===== src/rtl/ram_bist.sv =====
`default_nettype none
// ============================================================================
// ram_bist : four-phase march BIST (up/down, true/inverted) over a 256x8 RAM,
//            each access SETUP/STROBE/HOLD.                      Rev 1.0
// ============================================================================
module ram_bist (
   input  logic       clk,
   input  logic       rst_n,
   input  logic       start,
   output logic       busy,
   output logic       done,
   output logic       pass,
   output logic [7:0] fail_addr,
   output logic [7:0] fail_data,
   output logic [7:0] mem_addr,
   output logic [7:0] mem_wdata,
   output logic       mem_we,
   output logic       mem_re,
   input  logic [7:0] mem_rdata
);

   typedef enum logic [2:0] {
      IDLE  = 3'd0,
      WR_UP = 3'd1,
      RD_UP = 3'd2,
      WR_DN = 3'd3,
      RD_DN = 3'd4,
      DONE  = 3'd5
   } state_t;

   typedef enum logic [1:0] {
      S_SETUP  = 2'd0,
      S_STROBE = 2'd1,
      S_HOLD   = 2'd2
   } step_t;

   localparam logic [7:0] PATTERN = 8'hA5;

   state_t     state_q, state_d;
   step_t      step_q, step_d;
   logic       busy_q, busy_d;
   logic       done_q, done_d;
   logic       pass_q, pass_d;
   logic [7:0] fail_addr_q, fail_addr_d;
   logic [7:0] fail_data_q, fail_data_d;
   logic [7:0] addr_q, addr_d;
   logic [7:0] wdata_q, wdata_d;
   logic       we_q, we_d;
   logic       re_q, re_d;

   logic       is_wr;
   logic       is_dn;
   logic [7:0] addr_next;
   logic [7:0] addr_term;

   function automatic logic [7:0] pattern_of(input logic [7:0] a, input logic inv);
      pattern_of = inv ? ~(a ^ PATTERN) : (a ^ PATTERN);
   endfunction

   // Down phases are also the inverted-data phases, so one flag serves both.
   assign is_wr     = (state_q == WR_UP) || (state_q == WR_DN);
   assign is_dn     = (state_q == WR_DN) || (state_q == RD_DN);
   assign addr_next = is_dn ? (addr_q - 8'd1) : (addr_q + 8'd1);
   assign addr_term = is_dn ? 8'h00 : 8'hFF;

   always_ff @(posedge clk or negedge rst_n) begin
      if (!rst_n) begin
         state_q     <= IDLE;
         step_q      <= S_SETUP;
         busy_q      <= 1'b0;
         done_q      <= 1'b0;
         pass_q      <= 1'b0;
         fail_addr_q <= 8'h00;
         fail_data_q <= 8'h00;
         addr_q      <= 8'h00;
         wdata_q     <= 8'h00;
         we_q        <= 1'b0;
         re_q        <= 1'b0;
      end else begin
         state_q     <= state_d;
         step_q      <= step_d;
         busy_q      <= busy_d;
         done_q      <= done_d;
         pass_q      <= pass_d;
         fail_addr_q <= fail_addr_d;
         fail_data_q <= fail_data_d;
         addr_q      <= addr_d;
         wdata_q     <= wdata_d;
         we_q        <= we_d;
         re_q        <= re_d;
      end
   end

   always_comb begin
      state_d     = state_q;
      step_d      = step_q;
      busy_d      = busy_q;
      done_d      = done_q;
      pass_d      = pass_q;
      fail_addr_d = fail_addr_q;
      fail_data_d = fail_data_q;
      addr_d      = addr_q;
      wdata_d     = wdata_q;
      we_d        = 1'b0;
      re_d        = 1'b0;

      case (state_q)
         IDLE, DONE: begin
            if (start) begin
               state_d     = WR_UP;
               step_d      = S_SETUP;
               busy_d      = 1'b1;
               done_d      = 1'b0;
               pass_d      = 1'b0;
               fail_addr_d = 8'h00;
               fail_data_d = 8'h00;
               addr_d      = 8'h00;
               wdata_d     = pattern_of(8'h00, 1'b0);
            end
         end

         WR_UP, RD_UP, WR_DN, RD_DN: begin
            case (step_q)
               S_SETUP: begin
                  step_d = S_STROBE;
                  we_d   = is_wr;
                  re_d   = !is_wr;
               end
               S_STROBE: begin
                  step_d = S_HOLD;
               end
               default: begin
                  step_d = S_SETUP;
                  // During reads wdata_q carries the expected value.
                  if (!is_wr && (mem_rdata != wdata_q)) begin
                     state_d     = DONE;
                     busy_d      = 1'b0;
                     done_d      = 1'b1;
                     pass_d      = 1'b0;
                     fail_addr_d = addr_q;
                     fail_data_d = mem_rdata;
                  end else if (addr_q == addr_term) begin
                     case (state_q)
                        WR_UP: begin
                           state_d = RD_UP;
                           addr_d  = 8'h00;
                           wdata_d = pattern_of(8'h00, 1'b0);
                        end
                        RD_UP: begin
                           state_d = WR_DN;
                           addr_d  = 8'hFF;
                           wdata_d = pattern_of(8'hFF, 1'b1);
                        end
                        WR_DN: begin
                           state_d = RD_DN;
                           addr_d  = 8'hFF;
                           wdata_d = pattern_of(8'hFF, 1'b1);
                        end
                        default: begin
                           state_d = DONE;
                           busy_d  = 1'b0;
                           done_d  = 1'b1;
                           pass_d  = 1'b1;
                        end
                     endcase
                  end else begin
                     addr_d  = addr_next;
                     wdata_d = pattern_of(addr_next, is_dn);
                  end
               end
            endcase
         end

         default: begin
            state_d = IDLE;
            busy_d  = 1'b0;
         end
      endcase
   end

   assign busy      = busy_q;
   assign done      = done_q;
   assign pass      = pass_q;
   assign fail_addr = fail_addr_q;
   assign fail_data = fail_data_q;
   assign mem_addr  = addr_q;
   assign mem_wdata = wdata_q;
   assign mem_we    = we_q;
   assign mem_re    = re_q;

endmodule
`default_nettype wire


===== config.mk =====
export PLATFORM = asap7
export DESIGN_NAME = ram_bist
export DESIGN_NICKNAME = d
export VERILOG_FILES = /design/src/rtl/ram_bist.sv
export SDC_FILE = /design/constraint.sdc
export NUM_CORES = 1
export LEC_CHECK = 0
export ABC_AREA = 1
export BUFFER_PORTS_ARGS = -buffer_cell BUFx4_ASAP7_75t_R
export CORE_AREA = 1 1 10.8 11
export CORNER = BC
export DETAILED_ROUTE_END_ITERATION = 8
export DIE_AREA = 0 0 11.8 12
export PLACE_DENSITY = 0.68
export SLEW_MARGIN = 30
export SYNTH_ARGS = -nofsm -noshare
export SYNTH_HDL_FRONTEND = slang
export SYNTH_SLANG_ARGS = --single-unit

===== constraint.sdc =====
# times in ps, capacitances in fF
create_clock -name clk -period 270 [get_ports clk]
set_input_delay 27 -clock clk [delete_from_list [all_inputs] [get_ports clk]]
set_output_delay 27 -clock clk [all_outputs]
set_load 5 [all_outputs]

===== asap7_excerpts/config.mk =====
# Some lines of asap7/config.mk
# The design's config.mk overrides what is set with ?=.
export DONT_USE_CELLS          = *x1p*_ASAP7* *xp*_ASAP7*
export DONT_USE_CELLS          += SDF* ICG*
export PLACE_DENSITY ?= 0.60
export MIN_ROUTING_LAYER       ?= M2
export MIN_CLK_ROUTING_LAYER   ?= M4
export MAX_ROUTING_LAYER       ?= M7

===== asap7_excerpts/tech.lef =====
# Some lines of asap7/lef/asap7_tech_1x_201209.lef
LAYER M1
  TYPE ROUTING ;
  DIRECTION VERTICAL ;
  PITCH 0.036 ;
  WIDTH 0.018 ;
END M1
LAYER M2
  TYPE ROUTING ;
  DIRECTION HORIZONTAL ;
  WIDTH 0.018 ;
  PITCH 0.045 0.036 ;
END M2
LAYER M3
  TYPE ROUTING ;
  DIRECTION VERTICAL ;
  PITCH 0.036 ;
  WIDTH 0.018 ;
END M3
LAYER M4
  TYPE ROUTING ;
  DIRECTION HORIZONTAL ;
  PITCH 0.048 ;
  WIDTH 0.024 ;
END M4
LAYER M5
  TYPE ROUTING ;
  DIRECTION VERTICAL ;
  PITCH 0.048 ;
  WIDTH 0.024 ;
END M5
LAYER M6
  TYPE ROUTING ;
  DIRECTION HORIZONTAL ;
  PITCH 0.064 ;
  WIDTH 0.032 ;
END M6
LAYER M7
  TYPE ROUTING ;
  DIRECTION VERTICAL ;
  PITCH 0.064 ;
  WIDTH 0.032 ;
  TYPE ROUTING ;
  DIRECTION VERTICAL ;
END M7
# Some lines of asap7/lef/asap7sc7p5t_28_R_1x_220121a.lef
SITE asap7sc7p5t
  CLASS CORE ;
  SIZE 0.054 BY 0.270 ;
END asap7sc7p5t

===== asap7_excerpts/setRC.tcl =====
# Some lines of asap7/setRC.tcl
# kohm/um and fF/um, for estimates until the routed wires are extracted.
set_layer_rc -layer M2 -resistance 4.62311E-02 -capacitance 1.84542E-01
set_layer_rc -layer M3 -resistance 3.63251E-02 -capacitance 1.53955E-01
set_layer_rc -layer M4 -resistance 2.03083E-02 -capacitance 1.89434E-01
set_layer_rc -layer M5 -resistance 1.93005E-02 -capacitance 1.71593E-01
set_layer_rc -layer M6 -resistance 1.18619E-02 -capacitance 1.76146E-01
set_layer_rc -layer M7 -resistance 1.25311E-02 -capacitance 1.47030E-01
set_wire_rc -signal -resistance 3.23151E-02 -capacitance 1.73323E-01
set_wire_rc -clock -resistance 5.13971E-02 -capacitance 1.44549E-01

===== asap7_excerpts/cells.lib =====
/* Parts of the Liberty data used for synthesis and timing (excerpt, values as in the source).
   Cells: for some kinds of gate, the type with the most instances after synthesis (run 1). It also
   covers part of the worst setup path after synthesis (run 1). Some of that path's arcs have their
   delay table, in full. All files have the units and conditions of the first. Everything else is
   left out. */
/* asap7/lib/NLDM/asap7sc7p5t_INVBUF_RVT_FF_nldm_220122.lib.gz */
library (asap7sc7p5t_INVBUF_RVT_FF_nldm_211120) {
  delay_model : table_lookup;
  capacitive_load_unit (1,ff);
  leakage_power_unit : "1pW";
  time_unit : "1ps";
  voltage_unit : "1V";
  input_threshold_pct_fall : 50;
  input_threshold_pct_rise : 50;
  nom_temperature : 0;
  nom_voltage : 0.77;
  output_threshold_pct_fall : 50;
  output_threshold_pct_rise : 50;
  slew_lower_threshold_pct_fall : 10;
  slew_lower_threshold_pct_rise : 10;
  slew_upper_threshold_pct_fall : 90;
  slew_upper_threshold_pct_rise : 90;
  operating_conditions (PVT_0P77V_0C) {
    process : 1;
    temperature : 0;
    voltage : 0.77;
  }
  lu_table_template (delay_template_7x7_x1) {
    variable_1 : input_net_transition;
    variable_2 : total_output_net_capacitance;
  }
  cell (INVx1_ASAP7_75t_R) {
    area : 0.04374;
    leakage_power () {
      value : 32.6162;
    }
    pin (Y) {
      direction : output;
      function : "!A";
    }
    pin (A) {
      direction : input;
      capacitance : 0.683716;
      rise_capacitance : 0.683678;
      fall_capacitance : 0.683716;
    }
  }
  cell (INVx4_ASAP7_75t_R) {
    area : 0.08748;
    pin (Y) {
      direction : output;
      function : "!A";
      timing () {
        related_pin : "A";
        timing_sense : negative_unate;
        timing_type : combinational;
        cell_fall (delay_template_7x7_x1) {
          index_1 ("5, 10, 20, 40, 80, 160, 320");
          index_2 ("2.88, 5.76, 11.52, 23.04, 46.08, 92.16, 184.32");
          values ( \
            "4.56909, 6.31053, 9.6692, 16.4272, 29.8841, 56.7932, 110.66", \
            "5.67323, 7.83062, 11.2904, 18.0819, 31.5197, 58.4424, 112.362", \
            "7.1301, 9.94438, 14.2799, 21.2275, 34.5798, 61.6014, 115.509", \
            "8.92144, 12.7233, 18.5092, 27.2137, 41.056, 68.0348, 121.801", \
            "11.0377, 16.0549, 23.7121, 35.4565, 53.0595, 80.7491, 134.192", \
            "13.2269, 19.9638, 30.1492, 45.7458, 69.2429, 104.854, 160.627", \
            "14.8096, 23.8453, 37.647, 58.6585, 90.0325, 136.844, 208.009" \
          );
        }
      }
    }
    pin (A) {
      direction : input;
      capacitance : 2.5933;
      rise_capacitance : 2.5933;
      fall_capacitance : 2.58961;
    }
  }
}
/* asap7/lib/NLDM/asap7sc7p5t_SIMPLE_RVT_FF_nldm_211120.lib.gz */
library (asap7sc7p5t_SIMPLE_RVT_FF_nldm_250407) {
  lu_table_template (delay_template_7x7) {
    variable_1 : input_net_transition;
    variable_2 : total_output_net_capacitance;
  }
  cell (NAND2x1_ASAP7_75t_R) {
    area : 0.08748;
    cell_leakage_power : 73.0228;
    leakage_power () {
      value : 73.0228;
    }
    pin (Y) {
      direction : output;
      function : "(!A) + (!B)";
      timing () {
        related_pin : "A";
        timing_sense : negative_unate;
        timing_type : combinational;
        cell_rise (delay_template_7x7) {
          index_1 ("5, 10, 20, 40, 80, 160, 320");
          index_2 ("0.72, 1.44, 2.88, 5.76, 11.52, 23.04, 46.08");
          values ( \
            "7.75494, 9.7572, 13.6493, 21.2951, 36.4812, 66.7706, 127.311", \
            "9.39398, 11.4082, 15.3268, 23.0008, 38.2052, 68.507, 129.047", \
            "12.2943, 14.6909, 18.764, 26.4519, 41.6977, 72.0438, 132.584", \
            "16.4925, 19.5726, 24.8797, 33.49, 48.736, 79.0879, 139.679", \
            "22.6271, 26.6672, 33.6571, 44.9163, 62.784, 93.2773, 153.858", \
            "31.9254, 37.2873, 46.4897, 61.2265, 84.8613, 121.191, 182.38", \
            "47.13, 54.009, 65.6682, 85.2453, 116.418, 164.373, 238.201" \
          );
        }
      }
    }
    pin (A) {
      direction : input;
      capacitance : 1.07898;
      rise_capacitance : 1.07898;
      fall_capacitance : 1.04531;
    }
    pin (B) {
      direction : input;
      capacitance : 1.08055;
      rise_capacitance : 1.07894;
      fall_capacitance : 1.08055;
    }
  }
  cell (NOR2x1_ASAP7_75t_R) {
    area : 0.08748;
    cell_leakage_power : 45.8729;
    leakage_power () {
      value : 45.8729;
    }
    pin (Y) {
      direction : output;
      function : "(!A * !B)";
    }
    pin (A) {
      direction : input;
      capacitance : 1.08944;
      rise_capacitance : 1.05275;
      fall_capacitance : 1.08944;
    }
    pin (B) {
      direction : input;
      capacitance : 1.10419;
      rise_capacitance : 1.10419;
      fall_capacitance : 1.10223;
    }
  }
  cell (XOR2x2_ASAP7_75t_R) {
    area : 0.16038;
    cell_leakage_power : 157.72;
    leakage_power () {
      value : 157.72;
    }
    pin (Y) {
      direction : output;
      function : "(A * !B) + (!A * B)";
    }
    pin (A) {
      direction : input;
      capacitance : 0.995826;
      rise_capacitance : 0.918719;
      fall_capacitance : 0.995826;
    }
    pin (B) {
      direction : input;
      capacitance : 1.08174;
      rise_capacitance : 1.08174;
      fall_capacitance : 1.0752;
    }
  }
}
/* asap7/lib/NLDM/asap7sc7p5t_SEQ_RVT_FF_nldm_220123.lib */
library (asap7sc7p5t_SEQ_RVT_FF_nldm_220123) {
  cell (DFFASRHQNx1_ASAP7_75t_R) {
    area : 0.37908;
    leakage_power () {
      value : 190.671;
    }
    pin (QN) {
      direction : output;
      function : "IQN";
    }
    pin (CLK) {
      direction : input;
      capacitance : 0.503152;
      rise_capacitance : 0.503152;
      fall_capacitance : 0.502958;
    }
    pin (D) {
      direction : input;
      capacitance : 0.623429;
      rise_capacitance : 0.623429;
      fall_capacitance : 0.620511;
    }
    pin (RESETN) {
      direction : input;
      capacitance : 0.802909;
      rise_capacitance : 0.802909;
      fall_capacitance : 0.800303;
    }
    pin (SETN) {
      direction : input;
      capacitance : 1.16446;
      rise_capacitance : 1.16211;
      fall_capacitance : 1.16446;
    }
    ff (IQN,IQNN) {
      clear : "!SETN";
      clocked_on : "CLK";
      next_state : "!D";
      preset : "!RESETN";
    }
  }
}

# Word level (Yosys, flattened, before mapping)
# Cells that the tools add are included.
# Widths: inputs -> output; s select.
# op_classes
n_addsub,2
multipliers,0
div,0
order_cmp,0
n_eq_ne,16
shifts,0
muxes,49
bitwise,2
n_reduce_logical,19
# ops
op,count
$mux 8,16
$pmux 8 s2,5
$mux 1,16
$reduce_and 5->1,3
$mux 3,4
$ne 3x3->1 const B,3
$pmux 3 s3,1
$add 8x1->8 const B,1
$eq 8x8->1,1
$ne 2x2->1 const B,4
$ne 8x8->1,1
$not 8->8,1
$pmux 2 s2,2
$reduce_and 4->1,2
$sub 8x1->8 const B,1
$eq 3x2->1 const B,2
$eq 3x3->1 const B,2
$pmux 1 s2,3
$pmux 3 s2,1
$reduce_or 2->1,3
$ne 4x4->1 const B,1
$not 4->4,1
$reduce_or 4->1,1
$eq 3x1->1 const B,1
other kinds (11),12
# totals
ff_bits,42
latchBits,0
ram_bits,0
romBits,0
in_bits,11
n_memories,0

# Logic depth before layout (Yosys ltp)
# Gate-level depths: netlist (run 1).
# logic_depth
ltp_word,10
depth_mapped,12
ltp_nobuf,11

# Worst setup path before layout (run 1)
# Ideal clock, no wire load.
# synth_timing
path_type,reg-to-reg
start,register state_q[2]
end,register state_q[1]
setup_time_ps,14.7
arrival_ps,248.8
t_required_ps,255.3
setup_slack_ps,6.5
stages_incl_launch_ff,13
synth_period_minus_slack_ps,263.5
path_cell_list,DFFASRHQNx1 > BUFx6f > INVx4 > AOI21x1 > NOR2x2 > BUFx12f > XOR2x2 > NAND2x2 > NOR2x2 > NAND2x2 > AOI21x1 > NAND2x1 > OA21x2
# synth_via
elab_chain_cells,7
# synth_rtl
item,line,source
start: declaration,39,"state_t state_q, state_d;"
start signal: assignment,80,state_q <= state_d;
"parallel branches: the longest is 7 deep, another holds $mux 8",n/a,
# Several ways; the timed one is not identified. The select of a mux whose other input is x is not followed.
# A chain may end at the register's enable or synchronous reset.

# Worst setup path after layout (run 1)
# layout_timing
start,register state_q[2]
end,register addr_q[1] (netlist: mem_addr[1])
# layout_via
elab_chain_cells,8
# layout_rtl
item,line,source
$eq 3x2->1 / $eq 3x3->1 (equally long branches),n/a,
$logic_or 1x1->1,62,assign is_dn = (state_q == WR_DN) || (state_q == RD_DN);
$mux 8,64,assign addr_term = is_dn ? 8'h00 : 8'hFF;
$eq 8x8->1,142,end else if (addr_q == addr_term) begin
$mux 8,142,
$mux 8,135,if (!is_wr && (mem_rdata != wdata_q)) begin
$mux 8,123,case (step_q)
$pmux 8 s2,107,case (state_q)
end signal: assignment,87,addr_q <= addr_d;
end: declaration,46,"logic [7:0] addr_q, addr_d;"
# Several ways; a longest one is shown, not always the timed one. The select of a mux whose other input is x is not followed.

# Use of the excerpt's cells after synthesis (run 1)
# synth_cells_by_type
cell_type,count,area_um2
INVx1,55,2.406
DFFASRHQNx1,42,15.921
NAND2x1,38,3.324
NOR2x1,27,2.362
XOR2x2,24,3.849
INVx4,1,0.087
types not in the excerpt (24),115,14.113
all cells,302,42.063

# Slew, load and delay along the worst setup path after synthesis (run 1)
# Ideal clock, no wire load.
# synth_launch
path_type,reg-to-reg
launch_clock_arrival_ps,0.0
# synth_arcs
cell_type,pins,edge_in_out,input_transition_ps,output_load_fF,arc_delay_ps
DFFASRHQNx1,CLK -> QN,rise -> rise,0.0,1.33,38.4
BUFx6f,A -> Y,rise -> rise,17.7,10.24,18.7
INVx4,A -> Y,rise -> fall,13.8,3.75,7.0
AOI21x1,B -> Y,fall -> rise,8.1,5.46,20.7
NOR2x2,B -> Y,rise -> fall,36.5,7.58,22.0
BUFx12f,A -> Y,fall -> fall,29.2,10.03,20.2
XOR2x2,A -> Y,fall -> fall,9.3,5.03,25.8
NAND2x2,A -> Y,fall -> rise,18.0,4.36,16.1
NOR2x2,B -> Y,rise -> fall,20.1,3.12,11.9
NAND2x2,A -> Y,fall -> rise,14.3,3.29,13.4
AOI21x1,A2 -> Y,rise -> fall,16.3,5.45,17.9
NAND2x1,A -> Y,fall -> rise,32.5,1.82,19.0
OA21x2,B -> Y,rise -> rise,21.6,0.62,17.7
# synth_capture
arrival_ps,248.8
t_required_ps,255.3
setup_slack_ps,6.5

==> results of run 1 <==
-- cell families (layout without fill, tap and decap cells) --
logic type / after synthesis / in the layout / share of synthesized area [%]
buffers and inverters: 67 / 153 / 8.77
AND/OR/NAND/NOR: 94 / 94 / 22.5
adder cells (fa/ha/maj): 1 / 1 / 0.485
flip-flops: 42 / 42 / 37.9
other: 1 / 42 / 0.104
AO/OA/AOI/OAI: 67 / 67 / 18.9
XOR/XNOR: 30 / 30 / 11.4
-- area by class of cell --
type | count | area (um2)
fill | 522 | 41.0
clock buffer | 7 | 0.773
tie | 42 | 1.84
clock inverter | 1 | 0.0875
inverter | 60 | 2.76
multi-input combinational | 192 | 22.5
timing repair buffer | 85 | 8.09
sequential | 42 | 15.9
tap | 72 | 2.10
-- cell usage in the layout (no fill, tap or decap), types with 2 or more instances in the layout --
cell type	synthesis	layout
AND2x2	3	3
AND3x1	4	4
AO21x1	7	7
AO22x1	16	16
AOI21x1	20	20
BUFx2	2	15
BUFx3	0	26
BUFx4	0	47
BUFx6f	3	2
DFFASRHQNx1	42	42
INVx1	55	54
INVx2	4	4
INVx4	1	2
NAND2x1	38	38
NAND2x2	5	5
NAND3x1	4	4
NOR2x1	27	26
NOR2x2	6	7
NOR3x1	4	4
OA21x2	2	2
OAI21x1	19	19
OAI22x1	2	2
TIEHIx1	1	42
XNOR2x2	6	6
XOR2x2	24	24
-- per-stage QoR --
step                std cells  utilization, %  hold WS [ps]  instance area [um2]  worst slack (ps)
finish                    501            56.9          6.36                 54.0              6.38
global route              501            56.9          6.42                 54.0             -2.05
CTS                       492            56.0          1.01                 53.2              1.46
detailed placement        476            54.3          41.0                 51.6             -1.76
global placement          476            54.3          40.2                 51.6              1.09
floorplan                 343               -          10.1                 43.9              6.53
-- routing by layer --
layer	wire length, um	vias up	GRT usage [%]
M6	0	0	0
M7	0	-	0
M1	-	1146	-
M4	63	24	2.29
M3	392	114	14.3
M5	18	0	1.48
M2	309	1551	16.4
-- state kept, by name, indices dropped and copies added, names as in the netlist --
signal,cells
fail_addr,8
fail_data,8
mem_addr,8
mem_wdata,8
state_q,3
step_q,2
busy,1
done,1
mem_re,1
mem_we,1
pass,1
-- worst max-delay path, delay by kind of cell, from the launching register on --
family	cells	cell delay (ps)
AND/OR/NAND/NOR	5	64
flip-flops	1	61
AO/OA/AOI/OAI	3	53
buffers and inverters	2	36
XOR/XNOR	1	33
-- how the worst min path moves through the flow --
stage	cells after the start	endpoint	start	slack, ps
finish	2	mem_addr[1]	rst_n	6
global route	2	state_q[2]	rst_n	6
CTS	2	fail_data[0]	mem_rdata[0]	1
detailed placement	1	pass	pass	41
global placement	1	pass	pass	40
floorplan	0	busy	rst_n	10
-- synthesized netlist by cell type, types with 5 or more instances --
cell | n | area, um2
NOR2x1 | 27 | 2.36
AO22x1 | 16 | 2.10
NAND2x2 | 5 | 0.729
DFFASRHQNx1 | 42 | 15.9
OAI21x1 | 19 | 2.22
AOI21x1 | 20 | 2.33
NAND2x1 | 38 | 3.32
XNOR2x2 | 6 | 0.962
AO21x1 | 7 | 0.612
XOR2x2 | 24 | 3.85
NOR2x2 | 6 | 0.875
INVx1 | 55 | 2.41
-- repair_timing --
item | 4_1_cts | 5_1_grt
hold buffers | 7 | 2
gates cloned | 0 | 1
endpoints found under the hold margin | 41 | 2
pin swaps | 0 | 5
gates resized for setup | 2 | 3
setup endpoints to repair | 23 | 14
setup buffers | 1 | 6
==> metrics.md, run 1 <==
| Metric | Value |
|---|---|
| Status | finished, final reports clean |
| Synth Instances | 302 |
| CP cell instances | INVx4 > AOI21x1 > NOR2x2 > XOR2x2 > NOR2x1 > NAND2x2 > NOR2x2 > AOI21x1 > BUFx3 > NOR2x1 > AOI21x1 |
| Crit path top cell by count | AOI21x1 |
| Number of DRC markers in iteration 0 | 55 |
| CP max stage cell | DFFASRHQNx1 |
| Vias | 2835 |
| Max_cap viols | 0 |
| FP Rows | 36 |
| Post-Route WL | 784 um |
| Layout cell share with drive strength beyond 1 | between 30 and 40% |
| DRC viols | 0 |
| Peak Freq | 3790 MHz |
| Clock Pin Slew Worst Setup and Hold Paths | 32 ps |
| I/O Buffers | 47 |
| CP required | approximately 300 ps |
| Setup crit end | mem_addr[1] |
| Cell Area, Synth | 42.1 um2 |
| Gr ovfl total | 0 |
| CP startpoint | state_q[2] |
| Layout Area Growth over Synthesis | 28.5% |
| Htree depth | 2 |
| Final net count | 440 |
| Hold Path Class | in -> async |
| Starting Density | 44.3% |
| Worst r2r path cells | 11 |
| Fin. Hold Viols | 0 |
| RSZ-0062 raised after global routing | yes |
| Clock root buffer | BUFx2 |
| Placer Congestion | 0.553 |
| Number of global-route vias before repair | 2708 |
| Mean post-synth cell area | 0.139 um2 |
| Worst R2R End | mem_addr[1] |
| Seq/Total Area, Yosys | a little under two fifths |
| CTS sink cnt | 42 |
| CTS Buf Count | 5 |
| Slew Limit Fails | 0 |
| Endpoints failing setup | 0 |
| Slew margin rel. | 73.6% |
| Drt pass-1 iters | 3 |
| Drt wl/cell | 1.56 um |
| Distinct cells, synth | 30 |
| Antenna-violating nets left | 0 |
| IO Pins | 48 |
| Crit path DAT | 293 ps |
| Final setup TNS | 0 ps |
| Clk Latency, worst-skew pair | 42 ps |
| R2r startpoint | state_q[2] |
| Async set-or-reset flop fraction in the synthesized netlist | 100% |
| N_diodes | 0 |
| Final worst path period share | between 90% and 100% |
| CTS tree | built |
| Critical path's largest stage delay | slightly above 60 ps |
| Ys Warns | 1 |
| Hpwl dp | roughly 630 um |
| Tmin final | approximately 260 ps |
| CP Max Fanout | 7 |
| Critical path launch point type | register |
| Die height | 12 um |
| First-pass GRT wire length | 1310 um |
| GRT Total Usage | 7.07% |
| Clock buffer depth | 2 |
| Yosys reg bits | between 40 and 50 |
| Critical Path End Type | register |
| Largest net degree at the start of global routing | 43 |
| Worst-margin pin slew | 84.6 ps |
| Core Box Area | 95.0 um2 |
| Most common flop cell mapped by yosys | DFFASRHQNx1 |
| Die W | 11.8 um |
| FF-to-FF setup slack | 6 ps |
| Clk_skew | 5.07 ps |
| Vias per cell | 5.66 |
| CP Class | reg -> reg |
| Die area | 142 um2 |
Power of run 1 is left out: the tool's default activity adds up to more than one toggle a clock period on the data nets, which glitch-free logic cannot reach.
==> run 2: changes to the inputs <==
--- a/config.mk
+++ b/config.mk
@@ -7,12 +7,11 @@
 export LEC_CHECK = 0
 export ABC_AREA = 1
 export BUFFER_PORTS_ARGS = -buffer_cell BUFx4_ASAP7_75t_R
-export CORE_AREA = 1 1 10.8 11
+export CORE_AREA = 1 1 12.1 12.3
 export CORNER = BC
 export DETAILED_ROUTE_END_ITERATION = 8
-export DIE_AREA = 0 0 11.8 12
-export PLACE_DENSITY = 0.68
-export SLEW_MARGIN = 30
+export DIE_AREA = 0 0 13.1 13.3
+export SLEW_MARGIN = 25
 export SYNTH_ARGS = -nofsm -noshare
 export SYNTH_HDL_FRONTEND = slang
 export SYNTH_SLANG_ARGS = --single-unit
==> run 2 against run 1 <==
Flip-flop and latch count stayed put. Clock skew is 1.5 ps lower. First-iteration DRC count is 24% lower. Largest cell class unchanged. Highest routed layer unchanged.
==> metrics.md, run 2 (synthesis gave the netlist of run 1 again) <==
| Metric | Value |
|---|---|
| Slew margin rel. | 68.2% (-5.4 points) |
| Core Box Area | 123 um2 (+29%) |
| Drt pass-1 iters | 3 (unchanged) |
| Htree depth | 2 (unchanged) |
| Fin. Hold Viols | 0 (unchanged) |
| Fill cells | 652 (+25%) |
| Clk Latency, worst-skew pair | 45 ps (+3 ps) |
| Number of global-route vias before repair | 2780 (+2.7%) |
| GRT Total Usage | 6.02% (-1.0 points) |
| Drt wl/cell | 1.61 um (+2.9%) |
| CTS sink cnt | 42 (unchanged) |
| Clock Pin Slew Worst Setup and Hold Paths | 21 ps (-12 ps) |
| Peak Freq | 3770 MHz (-0.56%) |
| CP required | 301 ps (+2 ps) |
| CTS tree | built |
| Hold Path Class | in -> async |
| Final Non-Filler Cells | 513 (+2.4%) |
| Critical path launch point type | register |
| I/O Buffers | 47 (unchanged) |
| N_diodes | 0 (unchanged) |
| Die area | 174 um2 (+23%) |
| Starting Density | 34.3% (-10 points) |
| Layout Area Growth over Synthesis | 29.9% |
| First-pass GRT wire length | 1340 um (+2.4%) |
| CP Max Fanout | 7 (unchanged) |
| Placer Congestion | 0.560 (+1.2%) |
| Commonest non-fill, non-tap cell in the layout | INVx1 |
| Number of DRC markers in iteration 0 | 42 (-24%) |
| CTS Buf Count | 5 (unchanged) |
| CP Class | reg -> reg |
| Vias | 2924 (+3.1%) |
| Most frequent cells in the layout | INVx1, BUFx4, DFFASRHQNx1, TIEHIx1, NAND2x1 |
| Worst-margin pin slew | 102 ps (+17.2 ps) |
| Crit path DAT | 296 ps (+3 ps) |
| Antenna-violating nets left | 0 (unchanged) |
| Clock buffer depth | 2 (unchanged) |
| Vias per cell | 5.70 (+0.73%) |
| Tmin final | 265 ps (+1.49 ps) |
| Final net count | 442 (+0.45%) |
| Status | finished, final reports clean |
| Layout cell share with drive strength beyond 1 | 34.6% (+0.31 points) |
| Critical Path End Type | register |
| Endpoints failing setup | 0 (unchanged) |
| Placed instance count | 485 (+1.9%) |
| Final worst path period share | 98.2% (+0.55 points) |
| Slew Limit Fails | 0 (unchanged) |
| Post-Route WL | 826 um (+5.4%) |
| Die W | 13.1 um (+11%) |
| DRC viols | 0 (unchanged) |
| Clock root buffer | BUFx4 |
| RSZ-0062 raised after global routing | yes |
| Hpwl dp | 648 um (+2.9%) |
| Clk_skew | 3.54 ps (-1.53 ps) |
| Max_cap viols | 0 (unchanged) |
| Die height | 13.3 um (+11%) |
| Gr ovfl total | 0 (unchanged) |
| IO Pins | 48 (unchanged) |
| FP Rows | 41 (+14%) |
| Largest net degree at the start of global routing | 43 (unchanged) |
-- run 2: cell types whose count changed in the layout (fill, tap and decap cells not counted) --
cell and change:
BUFx12 -1, BUFx2 -5, BUFx3 +2, BUFx4 +5
BUFx8 -1, CKINVDCx5p33 +1, INVx4 +1
-- run 2: final timing paths --
path                              start      endpoint  slack, ps  cells past startpoint
min                               rst_n    state_q[0]          1                      2
max reg2reg                  state_q[2]  mem_wdata[0]          5                     11
min in group clk           mem_rdata[6]  fail_data[6]         10                      3
min reg2reg                        pass          pass         41                      1
max in group asynchronous         rst_n          done        238                      2
max                          state_q[2]  mem_wdata[0]          5                     11
-- run 2: what timing repair did --
| action | 4_1_cts | 5_1_grt |
|---|---|---|
| setup buffers | 2 | 8 |
| gates resized for setup | 2 | 4 |
| hold buffers | 9 | 0 |
| gates cloned | 0 | 1 |
| pin swaps | 0 | 5 |
| hold endpoints to repair | 50 | 0 |
| endpoints found under the setup margin | 9 | 24 |
-- run 2: worst max-delay path: stages (launching register included) --
cell and delay (ps):
DFFASRHQNx1 63, INVx4 11, AOI21x1 17, NOR2x2 19, XOR2x2 26, NOR2x1 14, NAND2x2 12, NOR2x2 10
BUFx3 17, NOR2x1 25, NAND2x1 17, AO21x1 16
-- run 2: area by class of cell --
class	count	area (um2)	share of cell area, %
Inverter	60	2.76	5.04
Multi-Input combinational cell	192	22.5	41.1
Clock buffer	5	0.510	0.934
Sequential cell	42	15.9	29.1
Tap cell	82	2.39	4.38
Tie cell	42	1.84	3.36
Clock inverter	3	0.496	0.907
Timing Repair Buffer	87	8.27	15.1
-- run 2: layer usage --
metal  up-vias  wire (um)  track usage, %
M4          28         63            1.80
M3         112        409            12.2
M2        1634        330            13.7
M7           -          0               0
M6           0          0               0
M5           0         22            1.82
M1        1150          -               -
-- run 2: metrics by stage --
stage / TNS (ps) / instance area, um2 / hold slack (ps) / setup WS, ps / utilization (%)
4_1_cts: 0 / 53.7 / 6.86 / 0.0109 / 43.8
2_1_floorplan: 0 / 43.9 / 10.1 / 6.53 / -
3_3_place_gp: 0 / 51.8 / 40.2 / 0.400 / 42.3
5_1_grt: -13.2 / 54.6 / 6.80 / -2.99 / 44.6
6_report: 0 / 54.6 / 1.16 / 4.89 / 44.6
3_5_place_dp: -5.99 / 51.8 / 41.3 / -1.43 / 42.3
Power of run 2 is left out for the same reason.
==> run 3: changes to the inputs <==
--- a/config.mk
+++ b/config.mk
@@ -7,10 +7,13 @@
 export LEC_CHECK = 0
 export ABC_AREA = 1
 export BUFFER_PORTS_ARGS = -buffer_cell BUFx4_ASAP7_75t_R
+export CELL_PAD_IN_SITES_DETAIL_PLACEMENT = 0
+export CELL_PAD_IN_SITES_GLOBAL_PLACEMENT = 2
 export CORE_AREA = 1 1 12.1 12.3
 export CORNER = BC
 export DETAILED_ROUTE_END_ITERATION = 8
 export DIE_AREA = 0 0 13.1 13.3
+export PLACE_DENSITY_LB_ADDON = 0.1
 export SLEW_MARGIN = 25
 export SYNTH_ARGS = -nofsm -noshare
 export SYNTH_HDL_FRONTEND = slang
==> run 3 against run 2 <==
Clock skew shrank 0.71 ps. Non-clock buffer count increased by 6. Final cell count up 1.2%. Worst setup slack better by 6.2 ps. Fmax increased by 2.4%. Die area unchanged.
==> metrics.md, run 3 (synthesis gave the netlist of run 1 again) <==
| Metric | Value |
|---|---|
| Status | finished, final reports clean |
| Hold Path Class | in -> async |
| Drt wl/cell | 1.67 um (+3.9%) |
| Commonest non-fill, non-tap cell in the layout | INVx1 |
| N_diodes | 0 (unchanged) |
| CTS sink cnt | 42 (unchanged) |
| Max_cap viols | 0 (unchanged) |
| Most frequent cells in the layout | INVx1, BUFx4, DFFASRHQNx1, TIEHIx1, NAND2x1 |
| CP Class | reg -> reg |
| Gr ovfl total | 0 (unchanged) |
| Worst-margin pin slew | 103 ps (+1.29 ps) |
| Clock Pin Slew Worst Setup and Hold Paths | 21 ps (about the same) |
| Area after DPL | 51.7 um2 (-0.17%) |
| Peak Freq | 3860 MHz (+2.4%) |
| Placer Congestion | 0.529 (-5.6%) |
| Slew Limit Fails | 0 (unchanged) |
| Vias per cell | 5.57 (-2.3%) |
| Core Box Area | 123 um2 (unchanged) |
| IO Pins | 48 (unchanged) |
| Fin. Hold Viols | 0 (unchanged) |
| Clock buffer depth | 2 (unchanged) |
| Final net count | 448 (+1.4%) |
| Critical path launch point type | register |
| FP Rows | 41 (unchanged) |
| Htree depth | 2 (unchanged) |
| GRT Total Usage | 6.45% (+0.43 points) |
| Final instance area | 55.1 um2 (+0.83%) |
| DRC viols | 0 (unchanged) |
| Clk_skew | 2.83 ps (-0.714 ps) |
| CTS tree | built |
| Critical Path End Type | register |
| Clk Latency, worst-skew pair | 44 ps (about the same) |
| Crit path DAT | 289 ps (-7 ps) |
| Vias | 2890 (-1.2%) |
| Number of DRC markers in iteration 0 | 38 (-9.5%) |
| CP Max Fanout | 8 (+1) |
| Layout cell share with drive strength beyond 1 | 35.7% (+1.1 points) |
| Drt pass-1 iters | 3 (unchanged) |
| Endpoints failing setup | 0 (unchanged) |
| Fill cells | 668 (+2.5%) |
| Worst r2r path cells | 11 (unchanged) |
| First-pass GRT wire length | 1410 um (+5.1%) |
| Starting Density | 34.3% (unchanged) |
| CTS Buf Count | 5 (unchanged) |
| Layout Area Growth over Synthesis | 31.0% |
| Slew margin rel. | 67.8% (-0.40 points) |
| Largest net degree at the start of global routing | 43 (unchanged) |
| CP required | 300 ps (about the same) |
| Hpwl dp | 674 um (+4.2%) |
| Final setup TNS | 0 ps (unchanged) |
| Tmin final | 259 ps (-6.22 ps) |
| Die W | 13.1 um (unchanged) |
| Antenna-violating nets left | 0 (unchanged) |
| Number of global-route vias before repair | 2760 (-0.72%) |
| Clock root buffer | BUFx4 |
| Die height | 13.3 um (unchanged) |
| Post-Route WL | 868 um (+5.1%) |
| Final worst path period share | 95.9% (-2.3 points) |
| Die area | 174 um2 (unchanged) |
| I/O Buffers | 47 (unchanged) |
-- run 3: final cells by class --
cell class	instances	area, um2	area share (%)
Inverter	60	2.76	5.00
Multi-Input combinational cell	192	22.5	40.9
Tie cell	42	1.84	3.33
Timing Repair Buffer	93	8.91	16.2
Sequential cell	42	15.9	28.9
Tap cell	82	2.39	4.34
Clock buffer	5	0.510	0.926
Clock inverter	3	0.248	0.450
-- run 3: worst paths after layout --
| path | startpoint | endpoint | slack [ps] |
|---|---|---|---|
| min | rst_n | mem_addr[6] | 2 |
| max in group asynchronous | rst_n | mem_wdata[6] | 237 |
| max reg2reg | state_q[2] | mem_addr[1] | 11 |
| min reg2reg | pass | pass | 40 |
| min in group clk | mem_rdata[2] | fail_data[2] | 10 |
| max | state_q[2] | mem_addr[1] | 11 |
-- run 3: worst max-delay path, stage by stage (launching register included) --
cell and delay [ps]:
DFFASRHQNx1 60, INVx4 11, AOI21x1 17, NOR2x2 20, BUFx6f 21, XOR2x2 30
NAND2x2 11, NOR2x2 12, NAND2x2 10, AOI211x1 17, NOR2x2 19, AOI21x1 11
-- run 3: stage by stage --
step	cells	hold slack, ps	util (%)	setup slack (ps)
after floorplan	343	10.1	-	6.53
after global placement	484	40.2	42.2	2.55
after detailed placement	484	40.7	42.2	0.0805
after CTS	502	6.19	43.5	0.133
after global routing	519	6.61	45.0	-0.804
final	519	2.24	45.0	11.1
-- run 3: metal layers --
layer	track usage [%]	wire [um]	up-vias
M4	2.24	58	24
M6	0	0	0
M1	-	-	1162
M2	16.0	381	1604
M7	0	0	-
M5	1.49	17	0
M3	12.1	410	100
-- run 3: timing repair --
item,4_1_cts,5_1_grt
gates cloned,0,1
gates resized for setup,0,7
hold buffers,9,0
endpoints found under the setup margin,6,11
endpoints found under the hold margin,37,0
setup buffers,1,16
pin swaps,0,14
Power of run 3 is left out for the same reason.
